## config.mk

```make
export PLATFORM = ihp-sg13g2
export DESIGN_NAME = data_cache
export DESIGN_NICKNAME = d
export VERILOG_FILES = /design/src/rtl/data_cache.sv
export SDC_FILE = /design/constraint.sdc
export NUM_CORES = 2
export LEC_CHECK = 0
export ABC_AREA = 1
export BUFFER_PORTS_ARGS = -buffer_cell sg13g2_buf_2
export CAP_MARGIN = 20
export CORE_MARGIN = 20
export CORE_UTILIZATION = 40
export DETAILED_ROUTE_END_ITERATION = 12
export SETUP_SLACK_MARGIN = 0.4
export SLEW_MARGIN = 30
export SYNTH_ARGS = -nofsm -noshare
export SYNTH_HDL_FRONTEND = slang
export SYNTH_SLANG_ARGS = --single-unit
```

## constraint.sdc

```tcl
create_clock -name clk -period 3 [get_ports clk]
set_input_delay 0 -clock clk [delete_from_list [all_inputs] [get_ports clk]]
set_output_delay 0 -clock clk [all_outputs]
set_load 0.1 [all_outputs]
```

## src/rtl/data_cache.sv

```systemverilog
// Direct-mapped write-back/write-allocate data cache, one word per line; DATA_CACHE_PERF_EN adds hit/miss counters.
// Latency: hits complete in the request cycle; misses take 1 + writeback wait + refill wait + 1 cycles.
// Backpressure: requester holds ls_read/ls_write until ls_hit; memory side holds its request until mem_ready.
module data_cache #(
    parameter int XLEN = 32,
    parameter int SETS = 16
) (
    input  logic            clk,
    input  logic            reset,
    input  logic            ls_read,
    input  logic            ls_write,
    input  logic [XLEN-1:0] ls_address,
    input  logic [XLEN-1:0] ls_wdata,
    output logic [XLEN-1:0] ls_rdata,
    output logic            ls_hit,
    output logic            mem_read,
    output logic            mem_write,
    output logic [XLEN-1:0] mem_address,
    output logic [XLEN-1:0] mem_wdata,
    input  logic [XLEN-1:0] mem_rdata,
    input  logic            mem_ready
`ifdef DATA_CACHE_PERF_EN
    ,
    output logic [31:0]     perf_hits,
    output logic [31:0]     perf_misses
`endif
);
    localparam int INDEX_W = $clog2(SETS);
    localparam int TAG_W   = XLEN - INDEX_W - 2;

    typedef enum logic [1:0] {IDLE, WRITEBACK, REFILL, DONE} state_t;

    state_t              state_q, state_d;
    logic [XLEN-3:0]     req_q, req_d;
    logic [SETS-1:0]     valid_q, valid_d;
    logic [SETS-1:0]     dirty_q, dirty_d;
    logic [TAG_W-1:0]    tag_q  [SETS];
    logic [TAG_W-1:0]    tag_d  [SETS];
    logic [XLEN-1:0]     data_q [SETS];
    logic [XLEN-1:0]     data_d [SETS];

    logic [INDEX_W-1:0]  in_idx, req_idx;
    logic [TAG_W-1:0]    in_tag, req_tag;
    logic                req_any, idle_hit, idle_miss;
    logic                unused_ok;

    assign in_idx    = ls_address[INDEX_W+1:2];
    assign in_tag    = ls_address[XLEN-1:INDEX_W+2];
    assign req_idx   = req_q[INDEX_W-1:0];
    assign req_tag   = req_q[XLEN-3:INDEX_W];
    assign req_any   = ls_read | ls_write;
    assign unused_ok = ^ls_address[1:0];

    always_comb begin
        state_d     = state_q;
        req_d       = req_q;
        valid_d     = valid_q;
        dirty_d     = dirty_q;
        tag_d       = tag_q;
        data_d      = data_q;
        ls_hit      = 1'b0;
        ls_rdata    = '0;
        mem_read    = 1'b0;
        mem_write   = 1'b0;
        mem_address = '0;
        mem_wdata   = '0;
        idle_hit    = 1'b0;
        idle_miss   = 1'b0;

        case (state_q)
            IDLE: begin
                if (req_any) begin
                    if (valid_q[in_idx] && (tag_q[in_idx] == in_tag)) begin
                        idle_hit = 1'b1;
                        ls_hit   = 1'b1;
                        // A simultaneous read+write is a write.
                        if (ls_write) begin
                            data_d[in_idx]  = ls_wdata;
                            dirty_d[in_idx] = 1'b1;
                        end else begin
                            ls_rdata = data_q[in_idx];
                        end
                    end else begin
                        idle_miss = 1'b1;
                        req_d     = ls_address[XLEN-1:2];
                        state_d   = (valid_q[in_idx] && dirty_q[in_idx]) ? WRITEBACK : REFILL;
                    end
                end
            end
            WRITEBACK: begin
                mem_write   = 1'b1;
                mem_address = {tag_q[req_idx], req_idx, 2'b00};
                mem_wdata   = data_q[req_idx];
                if (mem_ready) begin
                    dirty_d[req_idx] = 1'b0;
                    state_d          = REFILL;
                end
            end
            REFILL: begin
                mem_read    = 1'b1;
                mem_address = {req_q, 2'b00};
                if (mem_ready) begin
                    data_d[req_idx]  = mem_rdata;
                    tag_d[req_idx]   = req_tag;
                    valid_d[req_idx] = 1'b1;
                    dirty_d[req_idx] = 1'b0;
                    state_d          = DONE;
                end
            end
            DONE: begin
                state_d = IDLE;
                // A request abandoned during the miss gets no response here.
                if (req_any) begin
                    ls_hit = 1'b1;
                    if (ls_write) begin
                        data_d[req_idx]  = ls_wdata;
                        dirty_d[req_idx] = 1'b1;
                    end else begin
                        ls_rdata = data_q[req_idx];
                    end
                end
            end
            default: state_d = IDLE;
        endcase

        if (reset) begin
            ls_hit      = 1'b0;
            ls_rdata    = '0;
            mem_read    = 1'b0;
            mem_write   = 1'b0;
            mem_address = '0;
            mem_wdata   = '0;
        end
    end

    always_ff @(posedge clk) begin
        tag_q  <= tag_d;
        data_q <= data_d;
        if (reset) begin
            state_q <= IDLE;
            req_q   <= '0;
            valid_q <= '0;
            dirty_q <= '0;
        end else begin
            state_q <= state_d;
            req_q   <= req_d;
            valid_q <= valid_d;
            dirty_q <= dirty_d;
        end
    end

`ifdef DATA_CACHE_PERF_EN
    logic [31:0] perf_hits_q, perf_hits_d;
    logic [31:0] perf_misses_q, perf_misses_d;

    always_comb begin
        perf_hits_d   = perf_hits_q + {31'b0, idle_hit};
        perf_misses_d = perf_misses_q + {31'b0, idle_miss};
    end

    always_ff @(posedge clk) begin
        if (reset) begin
            perf_hits_q   <= '0;
            perf_misses_q <= '0;
        end else begin
            perf_hits_q   <= perf_hits_d;
            perf_misses_q <= perf_misses_d;
        end
    end

    assign perf_hits   = perf_hits_q;
    assign perf_misses = perf_misses_q;
`else
    logic unused_perf;
    assign unused_perf = idle_hit ^ idle_miss;
`endif

endmodule

```

==> flow_summary.json <==
{
  "status": "finished with violations",
  "violations": "fanout limit",
  "cap_violations": 0,
  "grt_usage": 0.144,
  "cts_tree": "built",
  "clock_latency_ns": 0.44,
  "yosys_most_used_dff": "dfrbpq_1",
  "crit_slowest_cell": "buf_1",
  "p_sw_frac": 0.310,
  "area_delta_synth_final_pct": 12.1,
  "p_sw_uw": 16500,
  "core_area_um2": 329000,
  "finalWeightedCongestion": 0.597,
  "final_hold_viol_count": 0,
  "power_uw": 53000,
  "path_max_fanout": 8,
  "die_h_um": 617,
  "cellLeakagePower_uw": 12.1,
  "maxSlewHeadroom": 0.648,
  "cp_common_cell": "buf_1",
  "antenna_found_initial": 3,
  "path_clk_slew_ns": 0.03,
  "initialDrtViolationCount": 9009,
  "placed_cells": 11000,
  "root_buffer": "buf_16",
  "syn_inst": 9739,
  "comb_power_share": 0.259,
  "seqPwrFrac": 0.491,
  "slowest_delay_ns": 0.39,
  "synth_xor_area_frac": 0.000218,
  "yosys.area_share.simple": 0.284,
  "grt_pass1_vias": 72300,
  "ys_warn_count": 1,
  "gr-total-overflow": 0,
  "pre_cts_ws_ns": 0.0195,
  "drt_drc_violations_left": 0,
  "dpl.hpwl_um": 348000,
  "clockBufferDepth": 4,
  "nNetsFinal": 11400,
  "holdWs_ns": 0.121,
  "die-area_um2": 380000,
  "worstPathRequired_ns": 3.00,
  "drt-total-wl_um": 445000,
  "row_count": 151,
  "startpoint_type": "input port",
  "die_x_um": 617,
  "crit_chain": "buf_2, inv_1, nor2_2, inv_1, buf_2, buf_1, buf_1, buf_1, a21oi_1, nor4_1, buf_1, nand2b_1, a21oi_2, buf_16",
  "fillers": 20100,
  "setup_viol": 0,
  "pin_count": 200,
  "io_buffer_count": 195,
  "grt_setup_unrepaired": "yes",
  "drive_gt1_frac": 0.180,
  "end_kind": "output pin",
  "tightest_slew_ns": 0.882,
  "grt_first_pass_wirelength_um": 618000,
  "cts.htree.levels": 5,
  "synth_comb_area_leader": "simple AND/OR/NAND/NOR gates",
  "tap_cells": 0,
  "hp-class": "input port to flip-flop",
  "critPathKind": "input port to output pin",
  "clock_power_share": 0.250,
  "synth-seq-cells": 992,
  "fin_skew_ns": 0.0184,
  "multiInputGateArea_um2": 64600,
  "cts.sinks": 992,
  "start_util": 0.404,
  "synth-compound-area-share": 0.199,
  "finalMaxSlewViolations": 0,
  "firstDrtPassIters": 6,
  "max_freq_ghz": 0.373,
  "synth_cell_types": 36,
  "netlist_area_um2": 133000,
  "fin_ws_ns": 0.321,
  "final.min_clock_period_ns": 2.68,
  "pwr_density_cell_nw_per_um2": 356,
  "wl_per_cell_um": 39.3,
  "fanout_violations": 1,
  "regArea_um2": 48600,
  "seq_area_frac_synth": 0.365,
  "via_count": 79500,
  "internal_power_uw": 36600,
  "cts_buffers": 173,
  "syn_avg_cell_area_um2": 13.7,
  "viasPerCell": 7.01,
  "synthMuxAreaShare": 0,
  "ant_nets": 0,
  "vdd_ir_drop_max_uv": 19600,
  "post-route-period-util": 0.893,
  "setup-tns-final_ns": 0,
  "worstPathArrival_ns": 2.68,
  "fin_cells": 11300,
  "grt_max_degree": 17
}
## final cells by class
cell class / instances / area share
multi-input combinational: 7023 / 0.433
sequential: 992 / 0.326
timing repair buffer: 1771 / 0.124
clock buffer: 177 / 0.0538
tie: 994 / 0.0484
inverter: 386 / 0.0148
antenna: 2 / 0.0000730
## power by group through the flow
stage / clock network (uW) / logic (uW) / registers (uW)
floorplan: 0 / 11700 / 24200
global placement: 0 / 12600 / 25900
detailed placement: 0 / 12900 / 26100
CTS: 13100 / 13200 / 25900
global route: 13600 / 14700 / 26300
finish: 13200 / 13700 / 26100
## stage by stage
| stage | util | cell area (um2) |
|---|---|---|
| detailed placement | 0.420 | 138000 |
| finish | 0.453 | 149000 |
| CTS | 0.451 | 148000 |
| global route | 0.453 | 149000 |
| floorplan | - | 140000 |
| global placement | 0.420 | 138000 |
## cells in the final DEF, fill, tap and decap left out, types with 237 or more instances in the layout
cell and n:
a21oi_1 574, a22oi_1 1028, buf_1 1099, buf_16 237
buf_2 353, dfrbpq_1 976, inv_1 347, nand2_1 1685
nand2_2 953, nand3_1 696, nor2_1 445, o21ai_1 1065
tiehi 992
## routing by layer
| layer | global-route usage | wire [um] |
|---|---|---|
| Metal2 | 0.316 | 182000 |
| Metal3 | 0.234 | 196000 |
| Metal4 | 0.0297 | 57800 |
| Metal5 | 0.00675 | 9270 |
## path summary, 6_finish.rpt
path,start,end,slack (ns),cells past startpoint
setup / recovery,ls_address[5],ls_rdata[19],0.32,14
setup reg to reg,req_q[3],data_q[249],0.40,14
hold reg to reg,valid_q[5],valid_q[5],0.30,2
hold / removal,mem_rdata[18],data_q[114],0.12,7
## sequential cells by signal, summed over array words and instances (netlist names)
register / count
data_q: 512
dirty_q: 16
req_q: 30
state_q: 2
tag_q: 416
valid_q: 16
## cells by family (layout without fill, tap and decap cells)
kind of cell | Yosys count | after routing
simple gates | 4311 | 4311
compound gates | 2710 | 2710
buf+inv | 1722 | 2334
flops | 992 | 992
other cells | 2 | 996
xor+xnor | 2 | 2
## critical path, delay by kind of cell
family	cells	cell delay, ns
buffers and inverters	9	1.96
and+or+nand+nor	3	0.52
AOI/OAI and AO/OA	2	0.18
## Yosys cell counts (48+ instances only)
cell	count	area (um2)
buf_16	107	4850
o21ai_1	1065	9660
nor2_1	460	3340
nand2_2	944	10300
inv_1	351	1910
nand2_1	1694	12300
dfrbpq_1	992	48600
nand2b_1	80	726
nor4_1	48	523
nor2_2	213	2320
nand3_1	696	6310
buf_2	132	1200
buf_1	642	4660
buf_4	355	5150
a21oi_1	606	5500
buf_8	77	1820
a22oi_1	1028	11200
## repair_timing
item                                   4_1_cts  5_1_grt
gates cloned                                 0        0
endpoints found under the hold margin      218        0
hold buffers                               100        0
pin swaps                                   26       33
setup endpoints to repair                  420      433
setup buffers                               27       26
resized for setup                          107      115
No activity file was read; power rests on OpenSTA's default activity.
